$ cat src/rtl/bru_pkg.sv
// Shared types and constants for the branch resolve unit.
// bru_entry_t is the default-width queue entry layout; the top re-declares
// the same fields at its own parameterised widths for the queue payload.
package bru_pkg;

   typedef enum logic [0:0] {
      RUN     = 1'b0,
      RECOVER = 1'b1
   } bru_state_t;

   localparam int BRU_PC_W  = 32;
   localparam int BRU_IDX_W = 6;

   typedef struct packed {
      logic [BRU_IDX_W-1:0] idx;
      logic                 taken;
      logic [BRU_PC_W-1:0]  target;
      logic [BRU_PC_W-1:0]  pc;
   } bru_entry_t;

   // Sequential next-PC step for a not-taken branch.
   localparam int PC_INC = 4;

endpackage

$ cat src/rtl/branch_resolve_unit_if.sv
// Fetch/execute <-> branch resolve unit signal bundle.
// master: fetch/execute side; slave: branch_resolve_unit.
// Optional macro BRU_STATS_EN adds the statistics counter outputs.
interface branch_resolve_unit_if #(
   parameter int DEPTH = 4,
   parameter int PC_W  = 32,
   parameter int IDX_W = 6,
   parameter int CNT_W = 16
);

   logic                     pred_valid;
   logic                     pred_ready;
   logic [IDX_W-1:0]         pred_idx;
   logic                     pred_taken;
   logic [PC_W-1:0]          pred_target;
   logic [PC_W-1:0]          pred_pc;

   logic                     res_valid;
   logic                     res_taken;
   logic [PC_W-1:0]          res_target;

   logic                     upd_valid;
   logic [IDX_W-1:0]         upd_idx;
   logic                     upd_taken;

   logic                     flush;
   logic [PC_W-1:0]          redirect_pc;
   logic [$clog2(DEPTH):0]   occupancy;
   logic                     err_unexpected;

`ifdef BRU_STATS_EN
   logic [CNT_W-1:0]         stat_branches;
   logic [CNT_W-1:0]         stat_mispredicts;
`endif

   modport master (
      output pred_valid, pred_idx, pred_taken, pred_target, pred_pc,
      output res_valid, res_taken, res_target,
      input  pred_ready, upd_valid, upd_idx, upd_taken,
      input  flush, redirect_pc, occupancy, err_unexpected
`ifdef BRU_STATS_EN
      , input stat_branches, stat_mispredicts
`endif
   );

   modport slave (
      input  pred_valid, pred_idx, pred_taken, pred_target, pred_pc,
      input  res_valid, res_taken, res_target,
      output pred_ready, upd_valid, upd_idx, upd_taken,
      output flush, redirect_pc, occupancy, err_unexpected
`ifdef BRU_STATS_EN
      , output stat_branches, stat_mispredicts
`endif
   );

endinterface

$ cat src/rtl/bru_queue.sv
// In-order circular FIFO of predicted branches. Synchronous clear has
// priority over push/pop so a push in a clearing cycle is dropped.
// The caller never pushes when full or pops when empty.
module bru_queue
   import bru_pkg::*;
#(
   parameter int  DEPTH   = 4,
   parameter type entry_t = bru_entry_t
) (
   input  logic                   clk,
   input  logic                   rst_n,
   input  logic                   push,
   input  logic                   pop,
   input  logic                   clr,
   input  entry_t                 push_entry,
   output entry_t                 head_entry,
   output logic [$clog2(DEPTH):0] count
);

   localparam int AW = $clog2(DEPTH);

   entry_t          mem [DEPTH];
   logic [AW-1:0]   head;
   logic [AW-1:0]   tail;

   // Pointer and count bookkeeping; pointers wrap naturally (DEPTH is 2^AW)
   always_ff @(posedge clk or negedge rst_n) begin
      if (!rst_n) begin
         head  <= '0;
         tail  <= '0;
         count <= '0;
      end else if (clr) begin
         head  <= '0;
         tail  <= '0;
         count <= '0;
      end else begin
         if (push) tail <= tail + AW'(1);
         if (pop)  head <= head + AW'(1);
         case ({push, pop})
            2'b10:   count <= count + (AW+1)'(1);
            2'b01:   count <= count - (AW+1)'(1);
            default: count <= count;
         endcase
      end
   end

   // Entry storage is payload only and carries no reset
   always_ff @(posedge clk) begin
      if (push && !clr) mem[tail] <= push_entry;
   end

   assign head_entry = mem[head];

endmodule

$ cat src/rtl/branch_resolve_unit.sv
// Branch resolve unit: checks each in-order resolve against the oldest
// queued prediction, emits a training strobe on every resolve and a
// one-cycle flush with the correct redirect PC on a mispredict.
// Optional macro BRU_STATS_EN adds saturating branch/mispredict counters.
module branch_resolve_unit
   import bru_pkg::*;
#(
   parameter int DEPTH = 4,
   parameter int PC_W  = 32,
   parameter int IDX_W = 6,
   parameter int CNT_W = 16
) (
   input  logic                  clk,
   input  logic                  rst_n,
   branch_resolve_unit_if.slave  bus
);

   localparam int OCC_W = $clog2(DEPTH) + 1;

   typedef struct packed {
      logic [IDX_W-1:0] idx;
      logic             taken;
      logic [PC_W-1:0]  target;
      logic [PC_W-1:0]  pc;
   } entry_t;

   function automatic logic [CNT_W-1:0] sat_inc(input logic [CNT_W-1:0] v);
      return (v == '1) ? v : v + CNT_W'(1);
   endfunction

   bru_state_t        state;
   logic [OCC_W-1:0]  occ;
   entry_t            head_p0;
   entry_t            push_entry_p0;
   logic              pred_ready_p0;
   logic              push_p0;
   logic              pop_p0;
   logic              unexp_p0;
   logic              mispredict_p0;
   logic [PC_W-1:0]   redirect_p0;

   logic              upd_vld_p1;
   logic [IDX_W-1:0]  upd_idx_p1;
   logic              upd_taken_p1;
   logic              flush_p1;
   logic [PC_W-1:0]   redirect_pc_p1;
   logic              err_p1;

   // ---- stage p0: resolve compare against the queue head ----
   assign pred_ready_p0 = (state == RUN) && (occ < OCC_W'(DEPTH));
   assign push_p0       = bus.pred_valid && pred_ready_p0;
   assign pop_p0        = bus.res_valid && (occ != '0);
   assign unexp_p0      = bus.res_valid && (occ == '0);
   assign mispredict_p0 = pop_p0 &&
                          ((bus.res_taken != head_p0.taken) ||
                           (bus.res_taken && (bus.res_target != head_p0.target)));
   assign redirect_p0   = bus.res_taken ? bus.res_target
                                        : head_p0.pc + PC_W'(PC_INC);

   assign push_entry_p0 = '{idx:    bus.pred_idx,
                            taken:  bus.pred_taken,
                            target: bus.pred_target,
                            pc:     bus.pred_pc};

   bru_queue #(
      .DEPTH   (DEPTH),
      .entry_t (entry_t)
   ) u_queue (
      .clk        (clk),
      .rst_n      (rst_n),
      .push       (push_p0),
      .pop        (pop_p0),
      .clr        (mispredict_p0),
      .push_entry (push_entry_p0),
      .head_entry (head_p0),
      .count      (occ)
   );

   // ---- stage p1: registered strobes, payloads and recovery FSM ----
   // FSM plus registered training/flush/error outputs
   always_ff @(posedge clk or negedge rst_n) begin
      if (!rst_n) begin
         state          <= RUN;
         upd_vld_p1     <= 1'b0;
         upd_idx_p1     <= '0;
         upd_taken_p1   <= 1'b0;
         flush_p1       <= 1'b0;
         redirect_pc_p1 <= '0;
         err_p1         <= 1'b0;
      end else begin
         upd_vld_p1 <= pop_p0;
         flush_p1   <= mispredict_p0;
         err_p1     <= unexp_p0;
         if (pop_p0) begin
            upd_idx_p1   <= head_p0.idx;
            upd_taken_p1 <= bus.res_taken;
         end
         if (mispredict_p0) redirect_pc_p1 <= redirect_p0;
         case (state)
            RUN:     if (mispredict_p0) state <= RECOVER;
            RECOVER: state <= RUN;
            default: state <= RUN;
         endcase
      end
   end

   assign bus.pred_ready     = pred_ready_p0;
   assign bus.occupancy      = occ;
   assign bus.upd_valid      = upd_vld_p1;
   assign bus.upd_idx        = upd_idx_p1;
   assign bus.upd_taken      = upd_taken_p1;
   assign bus.flush          = flush_p1;
   assign bus.redirect_pc    = redirect_pc_p1;
   assign bus.err_unexpected = err_p1;

`ifdef BRU_STATS_EN
   logic [CNT_W-1:0] stat_br_p1;
   logic [CNT_W-1:0] stat_mp_p1;

   // Saturating resolve and mispredict counters
   always_ff @(posedge clk or negedge rst_n) begin
      if (!rst_n) begin
         stat_br_p1 <= '0;
         stat_mp_p1 <= '0;
      end else begin
         if (pop_p0)        stat_br_p1 <= sat_inc(stat_br_p1);
         if (mispredict_p0) stat_mp_p1 <= sat_inc(stat_mp_p1);
      end
   end

   assign bus.stat_branches    = stat_br_p1;
   assign bus.stat_mispredicts = stat_mp_p1;
`endif

endmodule

$ cat src/flat_wrapper.sv
// flat-port wrapper written by rule: the top's interface ports become plain ports
module branch_resolve_unit_flat import bru_pkg::*;
#(
   parameter int DEPTH = 4,
   parameter int PC_W  = 32,
   parameter int IDX_W = 6,
   parameter int CNT_W = 16
)
  (clk, rst_n, bus_pred_valid, bus_pred_idx, bus_pred_taken, bus_pred_target, bus_pred_pc, bus_res_valid, bus_res_taken, bus_res_target, bus_pred_ready, bus_upd_valid, bus_upd_idx, bus_upd_taken, bus_flush, bus_redirect_pc, bus_occupancy, bus_err_unexpected);
  branch_resolve_unit_if #(.DEPTH(DEPTH), .PC_W(PC_W), .IDX_W(IDX_W), .CNT_W(CNT_W)) bus_i ();
  input  logic clk;
  input  logic rst_n;
  input wire logic [$bits(bus_i.pred_valid)-1:0] bus_pred_valid;
  input wire logic [$bits(bus_i.pred_idx)-1:0] bus_pred_idx;
  input wire logic [$bits(bus_i.pred_taken)-1:0] bus_pred_taken;
  input wire logic [$bits(bus_i.pred_target)-1:0] bus_pred_target;
  input wire logic [$bits(bus_i.pred_pc)-1:0] bus_pred_pc;
  input wire logic [$bits(bus_i.res_valid)-1:0] bus_res_valid;
  input wire logic [$bits(bus_i.res_taken)-1:0] bus_res_taken;
  input wire logic [$bits(bus_i.res_target)-1:0] bus_res_target;
  output wire logic [$bits(bus_i.pred_ready)-1:0] bus_pred_ready;
  output wire logic [$bits(bus_i.upd_valid)-1:0] bus_upd_valid;
  output wire logic [$bits(bus_i.upd_idx)-1:0] bus_upd_idx;
  output wire logic [$bits(bus_i.upd_taken)-1:0] bus_upd_taken;
  output wire logic [$bits(bus_i.flush)-1:0] bus_flush;
  output wire logic [$bits(bus_i.redirect_pc)-1:0] bus_redirect_pc;
  output wire logic [$bits(bus_i.occupancy)-1:0] bus_occupancy;
  output wire logic [$bits(bus_i.err_unexpected)-1:0] bus_err_unexpected;
  assign bus_i.pred_valid = bus_pred_valid;
  assign bus_i.pred_idx = bus_pred_idx;
  assign bus_i.pred_taken = bus_pred_taken;
  assign bus_i.pred_target = bus_pred_target;
  assign bus_i.pred_pc = bus_pred_pc;
  assign bus_i.res_valid = bus_res_valid;
  assign bus_i.res_taken = bus_res_taken;
  assign bus_i.res_target = bus_res_target;
  assign bus_pred_ready = bus_i.pred_ready;
  assign bus_upd_valid = bus_i.upd_valid;
  assign bus_upd_idx = bus_i.upd_idx;
  assign bus_upd_taken = bus_i.upd_taken;
  assign bus_flush = bus_i.flush;
  assign bus_redirect_pc = bus_i.redirect_pc;
  assign bus_occupancy = bus_i.occupancy;
  assign bus_err_unexpected = bus_i.err_unexpected;
  branch_resolve_unit #(.DEPTH(DEPTH), .PC_W(PC_W), .IDX_W(IDX_W), .CNT_W(CNT_W)) u_core (.clk(clk), .rst_n(rst_n), .bus(bus_i));
endmodule
$ cat config.mk
export PLATFORM = asap7
export DESIGN_NAME = branch_resolve_unit_flat
export DESIGN_NICKNAME = d
export VERILOG_FILES = /design/src/rtl/bru_pkg.sv /design/src/rtl/branch_resolve_unit_if.sv /design/src/rtl/bru_queue.sv /design/src/rtl/branch_resolve_unit.sv /design/src/flat_wrapper.sv
export SDC_FILE = /design/constraint.sdc
export NUM_CORES = 1
export LEC_CHECK = 0
export ABC_AREA = 1
export BUFFER_PORTS_ARGS = -buffer_cell BUFx2_ASAP7_75t_R
export CAP_MARGIN = 20
export CELL_PAD_IN_SITES_DETAIL_PLACEMENT = 0
export CELL_PAD_IN_SITES_GLOBAL_PLACEMENT = 1
export CORE_MARGIN = 1.5
export CORE_UTILIZATION = 49
export CORNER = WC
export CTS_CLUSTER_SIZE = 20
export DETAILED_ROUTE_END_ITERATION = 10
export PLACE_DENSITY = 0.85
export SETUP_SLACK_MARGIN = 40.0
export SLEW_MARGIN = 20
export SYNTH_ARGS = -nofsm -noshare
export SYNTH_HDL_FRONTEND = slang
export SYNTH_SLANG_ARGS = --single-unit
$ cat constraint.sdc
# times in ps, capacitances in fF
create_clock -name clk -period 680 [get_ports clk]
set_input_delay 102 -clock clk [delete_from_list [all_inputs] [get_ports clk]]
set_output_delay 102 -clock clk [all_outputs]
set_load 5 [all_outputs]
## Word level (Yosys, flattened, before mapping)

Memories as Yosys holds them, arrays and structs flattened.
Index checks and enable logic that the tools add are counted.

- Memories kept: 1
- Bits of input ports: 108
- Register bits after elaboration: 50
- Logic and storage cells: 47
- RAM bits: 284
- Output and inout port bits: 46

Memories:

| memory | depth | width | read ports | clocked after Yosys merged registers in | write ports | line | RTL |
|---|---|---|---|---|---|---|---|
| u_core.u_queue.mem | 4 | 71 | 1 | 0 | 1 | bru_queue.sv:22 | `entry_t mem [DEPTH];` |

- Mux-type cells: 11
- Bitwise operators: 1
- Reduce and logical (&&, ||, !) cells: 14
- $add $sub $neg: 5
- Magnitude comparators: 1
- Eq/ne operators: 4

Operators by type and width:

| operator | count |
|---|---|
| $add 32x3->32 const B | 1 |
| $mux 32 | 1 |
| $ne 32x32->1 | 1 |
| $mux 2 | 4 |
| $logic_and 1x1->1 | 7 |
| $pmux 3 s2 | 1 |
| $reduce_bool 3->1 | 2 |
| $add 2x1->2 const B | 2 |
| $reduce_bool 2->1 | 2 |
| $add 3x1->3 const B | 1 |
| $logic_not 3->1 | 1 |
| $lt 3x3->1 const B | 1 |
| $mux 1 | 3 |
| $mux 3 | 1 |
| $sub 3x1->3 const B | 1 |
| $eq 2x1->1 const B | 1 |
| $eq 2x2->1 const B | 1 |
| $pmux 1 s2 | 1 |
| $logic_not 1->1 | 1 |
| $logic_or 1x1->1 | 1 |
| $ne 1x1->1 | 1 |
| $not 1->1 | 1 |

## Longest topological paths before layout

Gate-level depths: netlist of the first run.
An unclocked memory read counts as a cell.

- Depth after elaboration: 9
- Mapped depth: 19

## Modules after synthesis

A second synthesis of the first run with hierarchy kept.

- Cells, all modules: 2095
- Area, all modules: 264.656 sq um

Modules (own cells, without submodules):

| module | instances | cells each | sequential area each (sq um) | area an instance (sq um) |
|---|---|---|---|---|
| bru_queue | 1 | 1609 | 85.468 | 204.995 |
| branch_resolve_unit | 1 | 486 | 16.300 | 59.661 |

## Worst setup path after synthesis of the first run

No wires, ideal clock.

- Path type: reg2reg
- Start: register u_core.u_queue.head[0]
- End: register u_core.redirect_pc_p1[14], in the netlist u_core.bus.redirect_pc[14]
- Arrival: 592.3 ps
- Path slack: 48.9 ps
- Clock period less this slack: 631.1 ps
- Data required time: 641.2 ps
- Stages on the path, launching flop included: 15
- Setup time: 38.8 ps
- Cells stage by stage: DFFASRHQNx1 -> BUFx6f -> INVx3 -> BUFx4f -> BUFx3 -> NOR2x1 -> OAI22x1 -> NOR2x1 -> NAND2x1 -> NOR2x2 -> NAND2x1 -> NOR2x1 -> XOR2x2 -> AO21x1 -> OAI21x1

- Longest elaborated chain between the ends: 5
- Elaborated cells on any way between the ends: 8

Ends and longest elaborated chain:

| item | line | RTL |
|---|---|---|
| start: declaration | bru_queue.sv:23 | `logic [AW-1:0] head;` |
| start signal: assignment | bru_queue.sv:38 | `if (pop) head <= head + AW'(1);` |
| $mem_v2 4x71 (*) | n/a |  |
| parallel branches: the longest is 4 deep, another holds $add 32x3->32 | n/a |  |
| end signal: assignment | branch_resolve_unit.sv:98 | `if (mispredict_p0) redirect_pc_p1 <= redirect_p0;` |
| end: declaration | branch_resolve_unit.sv:46 | `logic [PC_W-1:0] redirect_pc_p1;` |

Every way passes the cells marked *.
A chain may end at the register's enable or synchronous reset.

## Final worst setup path of the first run

- Start: register u_core.u_queue.head[1]
- End: memory u_core.u_queue.mem[3][28] (netlist name)

- Longest elaborated chain between the ends: 9
- Elaborated cells on any way between the ends: 10

Ends and longest elaborated chain:

| item | line | RTL |
|---|---|---|
| $mem_v2 4x71 (*) | n/a |  |
| $ne 32x32->1 | branch_resolve_unit.sv:56 | `(bus.res_taken && (bus.res_target != head_p0.target)));` |
| $logic_and 1x1->1 | branch_resolve_unit.sv:56 |  |
| $logic_or 1x1->1 (*) | branch_resolve_unit.sv:55 | `((bus.res_taken != head_p0.taken) \|\|` |
| $logic_and 1x1->1 (*) | branch_resolve_unit.sv:54 | `assign mispredict_p0 = pop_p0 &&` |
| $logic_not 1->1 (*) | bru_queue.sv:49 | `if (push && !clr) mem[tail] <= push_entry;` |
| $logic_and 1x1->1 (*) | bru_queue.sv:49 |  |
| $mux 1 (*) | bru_queue.sv:49 |  |
| $mux 1 (implied by the code) (*) | bru_queue.sv:49 |  |
| end: declaration | bru_queue.sv:22 |  |

Every way passes the cells marked *; elsewhere a longest branch is shown, timed or not.

==> summary.md, run 1 <==
| Metric | Value |
|---|---|
| Worst setup SP type | flip-flop |
| Final Setup Violations | ~270 |
| PwrDens | 9220 mW/mm^2 |
| Clk_skew | 15.8 ps |
| Simple logic cell fraction of the synthesized area | 0.321 |
| Fillers | about 3,300 |
| Pre-antenna DRT Iters | 4 |
| Xor and xnor area share after synthesis | 0.00681 |
| #FFs+latches synth | approximately 330 |
| Fmax | 1.39 GHz |
| Mapped Avg Cell Area | ~0.13 sq um |
| Initial Util | 0.496 |
| Routed len/inst | about 2.7 um |
| Cells after synthesis | 2,596 |
| # clock sinks | 334 |
| Synth cell types | 40 |
| Clk buf depth | 3 |
| Rel. slew slack | -0.0668 |
| RePlAce Congestion | slightly below 0.6 |
| Max-slew violation count | 17 |
| Detailed router's first-iteration violation count | 290 |
| Antenna viol nets, final | 0 |
| Avg Vias per Cell | approximately 7.6 |
| Fin crit period | 721 ps |
| Root Driver | BUFx8 |
| VDD IR max | approximately 3.8 mV |
| Register area share after synthesis | 0.309 |
| Fin nets | slightly below 3,000 |
| Status | finished with violations |
| Static Leak | ~3800 nW |
| MaxCap Viol Count | 0 |
| Post-synthesis adder-cell area fraction | 0.000619 |
| Worst Tran Pin Value | roughly 340 ps |
| Final Cell Area | approximately 370 sq um |
| Fraction of layout cells with a size suffix above 1 | 0.217 |
| Violated checks | slew limit, setup timing |
| I/O Pins | about 150 |
| Post-DP Area | approximately 350 sq um |
| Largest net degree at the start of global routing | 55 |
| Die Wd | around 29 um |
| Clock-pin slew on the worst setup and hold paths | between 20 and 30 ps |
| # diodes | 0 |
| Period utilization | 1.06 |
| Routed wire length | approximately 8.1 mm |
| TritonCTS clock tree | built |
| I/O Buffers | 153 |
| Inserted Clock Buffers | 21 |
| WS Path Type | flip-flop to flip-flop |
| Clock latency at the later pin of the worst-skew pair | approximately 140 ps |
| Post-synthesis cell area | between 300 and 400 sq um |
| Global-route wire length before repair | about 12 mm |
| Core area | between 600 and 700 sq um |
| Hold WC Path Type | primary input to flip-flop |
| DIE AREA | 837 sq um |
| Final Worst Setup Slack | -41.4 ps |
| FFs w/ async S/R, synth | 0.150 |
| Final hold slack | roughly 14 ps |
| DR vias | around 23,000 |
| Vias in the first global route | ~21,000 |
| Worst Path Required | 797 ps |
| Compound-Gate Fraction of Synth Area | 0.254 |
| Worst Path Max Fanout | 36 |
| Total GRT Usage | 0.113 |
| Ys flop type | DFFHQNx1 |
| CTS H-tree lvls | 1 |
| Dominant combinational cell family by area after synthesis | simple AND/OR/NAND/NOR gates |
| Die H | between 20 and 30 um |
| Synth warn | 1 |
| RSZ-0062 raised after global routing | yes |
| Area growth, synth to finish | 11.7% |
| Post-detail-place hpwl | around 6 mm |
| R2R Setup Slk | -41 ps |
| Total gr overflow | 0 |
| DRC | 0 |
| Fin. Hold Viols | 0 |
| Critical Path End Type | flip-flop |
| Row count | 95 |
| WP data arrival | 838 ps |
## synthesized netlist by cell type, drive strengths merged, types with 27 or more instances
cell type	count	area share
OAI21	497	0.18
NAND2	319	0.085
INV	303	0.041
NAND3	298	0.15
DFFHQN	284	0.25
BUF	260	0.068
NOR2	193	0.051
AO21	102	0.027
AOI21	82	0.029
DFFASRHQN	50	0.058
OR2	49	0.013
AND2	43	0.011
OA21	27	0.0084
## final timing paths
| path | cells past startpoint | start | end |
|---|---|---|---|
| worst max-delay path | 14 | u_core.u_queue.head[1] | u_core.u_queue.mem[3][28] |
| worst max register to register | 14 | u_core.u_queue.head[1] | u_core.u_queue.mem[3][28] |
| max in group asynchronous | 3 | rst_n | u_core.bus.redirect_pc[3] |
| worst min register to register | 1 | u_core.u_queue.mem[1][21] | u_core.u_queue.mem[1][21] |
| worst min-delay path | 3 | bus_pred_target[3] | u_core.u_queue.mem[0][35] |
| min in group asynchronous | 3 | rst_n | u_core.bus.redirect_pc[22] |
## sequential cells by signal, indices dropped and copies added, names as in the netlist
name                       cells
u_core.u_queue.mem           284
u_core.bus.flush               1
u_core.u_queue.count           3
u_core.u_queue.head            2
u_core.bus.upd_taken           1
u_core.state                   1
u_core.bus.err_unexpected      1
u_core.u_queue.tail            2
u_core.bus.redirect_pc        32
u_core.bus.upd_idx             6
u_core.bus.upd_valid           1
## final cells by class
class,instances,area [sq um],area share
Tap cell,238,6.94,0.0189
Multi-Input combinational cell,1698,195,0.530
Tie cell,50,2.19,0.00594
Sequential cell,334,102,0.276
Inverter,303,13.9,0.0376
Clock inverter,4,0.365,0.000990
Timing Repair Buffer,392,40.6,0.110
Clock buffer,33,7.35,0.0200
## through the flow
step,TNS [ps],util,power (mW),setup WS (ps),instances
floorplan,0,-,2.62,48.9,2645
global placement,-1926,0.523,2.93,-17.0,2978
detailed placement,-4073,0.523,2.95,-27.2,2978
CTS,-1924,0.539,3.32,-16.1,3022
global route,-7559,0.554,3.51,-44.4,3052
finish,-4890,0.554,3.39,-41.4,3052
## per-layer routing
metal / wire (um) / track usage
M6: 0 / 0
M2: 2960 / 0.259
M3: 4130 / 0.242
M4: 813 / 0.0236
M5: 243 / 0.0210
M7: 0 / 0
## cell families after synthesis
logic type               count (synthesis)
AND/OR/NAND/NOR                        945
buffers and inverters                  563
flip-flops                             334
adder cells (fa/ha/maj)                  1
other                                    1
AO/OA/AOI/OAI                          738
XOR/XNOR                                14
## where the power goes
part	switching, mW	internal (mW)
sequential	0.150	0.865
combinational	1.22	0.815
clock	0.166	0.174
total	1.54	1.85
## critical path: stages, from the launching register on
cell         delay (ps)
DFFASRHQNx1         102
BUFx6f               44
CKINVDCx10           33
BUFx2                68
OAI21x1              27
NOR2x1               28
OAI21x1              23
NAND3x1              35
NOR3x1               32
NAND3x1              33
OAI21x1              25
BUFx3                46
BUFx12f              41
NAND3x2              60
OAI21x1              26
## timing repair
action                                  4_1_cts  5_1_grt
endpoints found under the hold margin         0       12
hold buffers                                  0        3
setup buffers                                 7       14
pin swaps                                     2        4
gates resized for setup                      42       91
cloned                                        0        9
endpoints found under the setup margin      324      324
## placed cells by master, fill, tap and decap left out, types with 49 or more instances in the layout
cell type / netlist / routed
AOI21x1: 82 / 82
AO21x1: 102 / 102
DFFHQNx1: 284 / 284
BUFx2: 155 / 271
TIEHIx1: 1 / 50
DFFASRHQNx1: 50 / 50
INVx1: 299 / 295
NOR2x1: 192 / 192
OR2x2: 49 / 49
NAND3x1: 297 / 279
OAI21x1: 497 / 497
NAND2x1: 317 / 307
(Power assumes the default switching activity.)
==> inputs of run 2 (changes only) <==
GPL_TIMING_DRIVEN = 0   (was unset)
PLACE_DENSITY = unset   (was 0.85)
PLACE_DENSITY_LB_ADDON = 0.05   (was unset)
==> run 2 against run 1 <==
Compared with the run above:
- the flow finishes with violations (setup timing)
- maximum frequency shrank 0.78%
- cell count grew 1.2%
- combinational power grew 12%
- clock skew grew 0.83 ps
==> summary.md, run 2 (synthesis results as in run 1) <==
| Metric | Value |
|---|---|
| Crit-path leading delay family | buffers and inverters |
| R2r endpoint | u_core.u_queue.mem[2][64] |
| Status | finished with violations |
| Clock latency at the later pin of the worst-skew pair | 139 ps |
| RSZ-0062 raised after global routing | yes |
| Worst path cell trace | BUFx6f, BUFx12f, BUFx12f, BUFx12f, AOI21x1, OAI21x1, NAND2x1, NOR2x1, NAND2x1, NOR2x1, NAND3x1, OAI21x1, BUFx6f, NAND2x2, BUFx6f, BUFx12f, BUFx12f, OAI21x1, NAND2x1 |
| # clock sinks | between 300 and 400 |
| Period utilization | 1.07 |
| Overall power | around 3.7 mW |
| Worst Path Required | between 700 and 800 ps |
| Fin nets | roughly 2,900 |
| Die H | 28.9 um |
| Fmax | around 1.4 GHz |
| Initial Util | 0.496 |
| Die Wd | slightly below 30 um |
| Routed len/inst | approximately 3.3 um |
| DRC | 0 |
| Routed wire length | 10.1 mm |
| Dpl ws | -102 ps |
| Final Cell Area | just under 400 sq um |
| MaxCap Viol Count | 0 |
| WP data arrival | approximately 840 ps |
| RePlAce Congestion | about 0.64 |
| Total gr overflow | 0 |
| TritonCTS clock tree | built |
| Pre-antenna DRT Iters | 4 |
| VDD IR max | between 3 and 4 mV |
| Worst setup SP type | flip-flop |
| Core area | roughly 660 sq um |
| Final hold slack | between 6 and 7 ps |
| Clock-pin slew on the worst setup and hold paths | 24 ps |
| Fin Setup TNS | -6450 ps |
| Worst Path Max Fanout | 8 |
| Clk buf depth | 3 |
| CTS H-tree lvls | 1 |
| Fraction of layout cells with a size suffix above 1 | 0.243 |
| Worst Tran Pin Value | 240 ps |
| PwrDens | around 9500 mW/mm^2 |
| Fillers | between 3,000 and 4,000 |
| Row count | 95 |
| Global-route wire length before repair | 14.2 mm |
| DIE AREA | 837 sq um |
| I/O Buffers | approximately 80 |
| Post-detail-place hpwl | 7.34 mm |
| Most used cell, CP | BUFx12f |
| Clk_skew | 16.6 ps |
| Final Worst Setup Slack | -47.1 ps |
| Post-DP Area | 345 sq um |
| Fin. Hold Viols | 0 |
| Antenna viol nets, final | 0 |
| Detailed router's first-iteration violation count | 393 |
| Vias in the first global route | approximately 22,000 |
| Area growth, synth to finish | 17.5% |
| # diodes | 0 |
| Largest Register | u_core.u_queue.mem |
| Max-slew violation count | 0 |
| Max FFs per register | roughly 280 |
| I/O Pins | approximately 150 |
| Inserted Clock Buffers | 22 |
| Fin crit period | between 700 and 800 ps |
| Root Driver | BUFx8 |
| DR vias | roughly 24,000 |
| Commonest non-fill, non-tap cell in the layout | OAI21x1 |
| WP depth | 19 |
| Max incr delay on CP | slightly above 90 ps |
| R2R Setup Slk | -47 ps |
| Rel. slew slack | 0.251 |
| Reg-to-Reg Start | u_core.u_queue.head[0] |
| WP buf/inv | 8 |
| Static Leak | 4290 nW |
| Violated checks | setup timing |
| Avg Vias per Cell | just under 8 |
| Largest net degree at the start of global routing | 24 |
| WS Path Type | flip-flop to flip-flop |
| R2R depth | 19 |
| Critical Path End Type | flip-flop |
| Most frequent cells in the layout | OAI21x1, INVx1, NAND2x1, DFFHQNx1, NAND3x1 |
| Worst path slowest cell | DFFASRHQNx1 |
| Final Setup Violations | 300 |
| Hold WC Path Type | primary input to async pin |
| Total GRT Usage | 0.142 |
[run 2: cell types whose count changed in the layout (fill, tap and decap cells not counted), moves of 4 or more]
cell     delta
BUFx3       +5
NAND2x1    -14
BUFx4f     +11
NOR2x1      -4
BUFx6f      +9
BUFx5       -7
NAND3x1    -23
BUFx2      -44
BUFx12f    +56
NAND3x2    +23
NOR2x2      +4
BUFx4       +5
NAND2x2    +14
[run 2: cell type report]
cell class,count,area [sq um],share of cell area
clock inverters,5,0.700,0.00181
inverters,303,13.5,0.0349
flip-flops and latches,334,102,0.263
multi-input cells,1698,199,0.514
tie cells,50,2.19,0.00565
plain buffers,260,34.9,0.0901
well taps,238,6.94,0.0179
repair buffers,169,19.6,0.0505
clock buffers,33,8.68,0.0224
[run 2: where the power goes]
part           internal (mW)  switching [mW]
clock                  0.212           0.175
sequential             0.865           0.157
combinational          0.928            1.35
[run 2: worst max path at each step]
stage | from | to | slack (ps)
floorplan | u_core.u_queue.head[0] | u_core.bus.redirect_pc[14] | 49
global placement | u_core.u_queue.head[0] | u_core.u_queue.mem[0][61] | -101
detailed placement | u_core.u_queue.head[0] | u_core.u_queue.mem[0][58] | -102
CTS | u_core.u_queue.head[0] | u_core.u_queue.mem[0][66] | -30
global route | u_core.u_queue.head[0] | u_core.u_queue.mem[2][64] | -61
finish | u_core.u_queue.head[0] | u_core.u_queue.mem[2][64] | -47
[run 2: per-layer routing]
layer  track usage  up-vias  wire (um)
M6               0        0          0
M3           0.296     1468       4990
M7               0        -          0
M4          0.0310      262        967
M2           0.330    13900       3750
M5          0.0320        4        378
M1               -     8745          -
[run 2: timing repair]
item,in CTS,in global routing
cloned,33,3
hold endpoints to repair,9,0
pin swaps,43,8
endpoints found under the setup margin,330,324
hold buffers,3,0
setup buffers,47,2
resized for setup,424,17
[run 2: per-stage QoR]
step	cells	utilization
2_1_floorplan	2645	-
6_report	3090	0.583
5_1_grt	3090	0.583
4_1_cts	3085	0.581
3_3_place_gp	2962	0.518
3_5_place_dp	2964	0.519
[run 2: tightest hold or removal path: stages]
cell	delay, ps
BUFx2	19
BUFx3	26
BUFx16f	32
==> inputs of run 3 (changes only) <==
GPL_TIMING_DRIVEN = unset   (was 0)
PLACE_DENSITY = 0.8   (was unset)
PLACE_DENSITY_LB_ADDON = unset   (was 0.05)
==> run 3 against run 2 <==
Compared with the run above:
- the run still ends with setup timing unresolved
- hold slack about the same
- critical path depth decreased by 2
- register-to-register slack improved by 23 ps
- non-clock buffer count decreased by 38
- wire length decreased by 17%
- die area unchanged
- total power decreased by 5.4%
- sequential share of layout area increased by 0.73 points
- first-iteration DRC count decreased by 7.1%
- core utilization decreased by 1.6 points
- largest cell class unchanged
==> summary.md, run 3 (synthesis results as in run 1) <==
| Metric | Value |
|---|---|
| Status | finished with violations |
| Violated checks | setup timing |
| # clock sinks | roughly 330 |
| Clk buf depth | 3 |
| Crit path from | u_core.u_queue.head[0] |
| Clk_skew | between 15 and 20 ps |
| WS Path Type | flip-flop to flip-flop |
| Fmax | 1.42 GHz |
| MaxCap Viol Count | 0 |
| VDD IR max | about 3.4 mV |
| Reg-to-Reg Start | u_core.u_queue.head[0] |
| TritonCTS clock tree | built |
| Fin nets | around 2,900 |
| Period utilization | 1.04 |
| Fraction of layout cells with a size suffix above 1 | 0.226 |
| Fin. Hold Viols | 0 |
| M3 wire length | 4.27 mm |
| # diodes | 0 |
| WL M4 | 774 um |
| Most frequent cells in the layout | OAI21x1, NAND2x1, INVx1, DFFHQNx1, NAND3x1 |
| RePlAce Congestion | around 0.60 |
| Core area | between 600 and 700 sq um |
| DIE AREA | around 840 sq um |
| Static Leak | between 4000 and 5000 nW |
| Final hold slack | 6.44 ps |
| I/O Pins | ~150 |
| Die H | just under 30 um |
| Global-route wire length before repair | between 10 and 15 mm |
| Hold WC Path Type | primary input to async pin |
| Post-detail-place hpwl | ~6 mm |
| Antenna viol nets, final | 0 |
| WL M2 | between 3 and 4 mm |
| PwrDens | 9260 mW/mm^2 |
| CTS H-tree lvls | 1 |
| Commonest non-fill, non-tap cell in the layout | OAI21x1 |
| Largest net degree at the start of global routing | 53 |
| Initial Util | 0.496 |
| Overall power | about 3.5 mW |
| Routed wire length | 8.41 mm |
| Clock-pin slew on the worst setup and hold paths | approximately 23 ps |
| Inserted Clock Buffers | 22 |
| Pre-antenna DRT Iters | 4 |
| WP data arrival | 826 ps |
| Final Setup Violations | 231 |
| Row count | 95 |
| RSZ-0062 raised after global routing | yes |
| DR vias | between 20,000 and 25,000 |
| Max FFs per register | around 280 |
| Critical Path End Type | flip-flop |
| Detailed router's first-iteration violation count | 365 |
| Rel. slew slack | 0.220 |
| Avg Vias per Cell | approximately 7.6 |
| Root Driver | BUFx8 |
| Dpl ws | -39.7 ps |
| Die Wd | 28.9 um |
| Worst setup SP type | flip-flop |
| Worst Path Max Fanout | 10 |
| Total GRT Usage | 0.119 |
| Routed len/inst | around 2.8 um |
| Cells after DPL | between 2,000 and 3,000 |
| Util after Layout | 0.567 |
| Worst Path Required | between 800 and 900 ps |
| DRC | 0 |
| Total gr overflow | 0 |
| Final cell count without fillers | just over 3,000 |
| Fin crit period | between 700 and 800 ps |
| Max-slew violation count | 0 |
| I/O Buffers | roughly 150 |
| Vias in the first global route | 21,400 |
| Worst Tran Pin Value | about 250 ps |
| Area growth, synth to finish | 14.4% |
| Final Worst Setup Slack | -24.0 ps |
| Clock latency at the later pin of the worst-skew pair | between 100 and 150 ps |
| Largest Register | u_core.u_queue.mem |
-- run 3: cell types whose count changed in the layout (fill, tap and decap cells not counted), sizes merged --
cell  delta
INV      +4
AND2     +2
BUF     -38
-- run 3: power breakdown --
part	switching (mW)	total (mW)	internal, mW
Combinational	1.25	2.10	0.856
Clock	0.175	0.368	0.193
Sequential	0.151	1.02	0.865
-- run 3: area by class of cell --
cell class | instances | area (sq um)
Fill cell | 3346 | 288
Inverter | 303 | 13.7
Timing Repair Buffer | 391 | 46.0
Tie cell | 50 | 2.19
Multi-Input combinational cell | 1700 | 197
Tap cell | 238 | 6.94
Sequential cell | 334 | 102
Clock buffer | 33 | 7.89
Clock inverter | 7 | 0.919
Timing Repair inverter | 2 | 0.204
-- run 3: final timing paths --
check	to	slack, ps	depth (start not counted)
setup / recovery	u_core.u_queue.mem[0][21]	-24	17
hold / removal	u_core.bus.redirect_pc[9]	6	2
hold reg to reg	u_core.u_queue.mem[1][36]	75	1
min in group clk	u_core.u_queue.mem[0][10]	10	3
setup reg to reg	u_core.u_queue.mem[0][21]	-24	17
max in group asynchronous	u_core.bus.redirect_pc[18]	498	3
-- run 3: through the flow --
step                TNS [ps]  instance area (sq um)
floorplan                  0                    332
global placement       -5364                    347
detailed placement     -8093                    347
CTS                    -10.5                    374
global route           -5666                    377
finish                 -2422                    377
-- run 3: repair_timing --
item	CTS	global route
pin swaps	9	21
endpoints found under the hold margin	34	0
resized for setup	223	38
setup endpoints to repair	324	324
gates cloned	23	5
hold buffers	2	0
setup buffers	17	4
-- run 3: critical path, cell delays in order (launching register included) --
cell         delay (ps)
DFFASRHQNx1         102
BUFx3                50
BUFx12f              35
BUFx6f               41
OR2x2                40
AOI21x1              21
OAI21x1              19
NAND2x1              35
NOR2x1               29
NAND3x1              35
NOR2x1               28
NAND3x1              43
AOI21x1              35
BUFx3                41
BUFx12f              30
BUFx12f              37
NAND3x1              21
NAND2x1              22
-- run 3: layer usage --
metal | global-route usage | share of wire
M2 | 0.274 | 0.37
M3 | 0.255 | 0.51
M4 | 0.0220 | 0.092
M5 | 0.0243 | 0.034
M6 | 0 | 0
M7 | 0 | 0
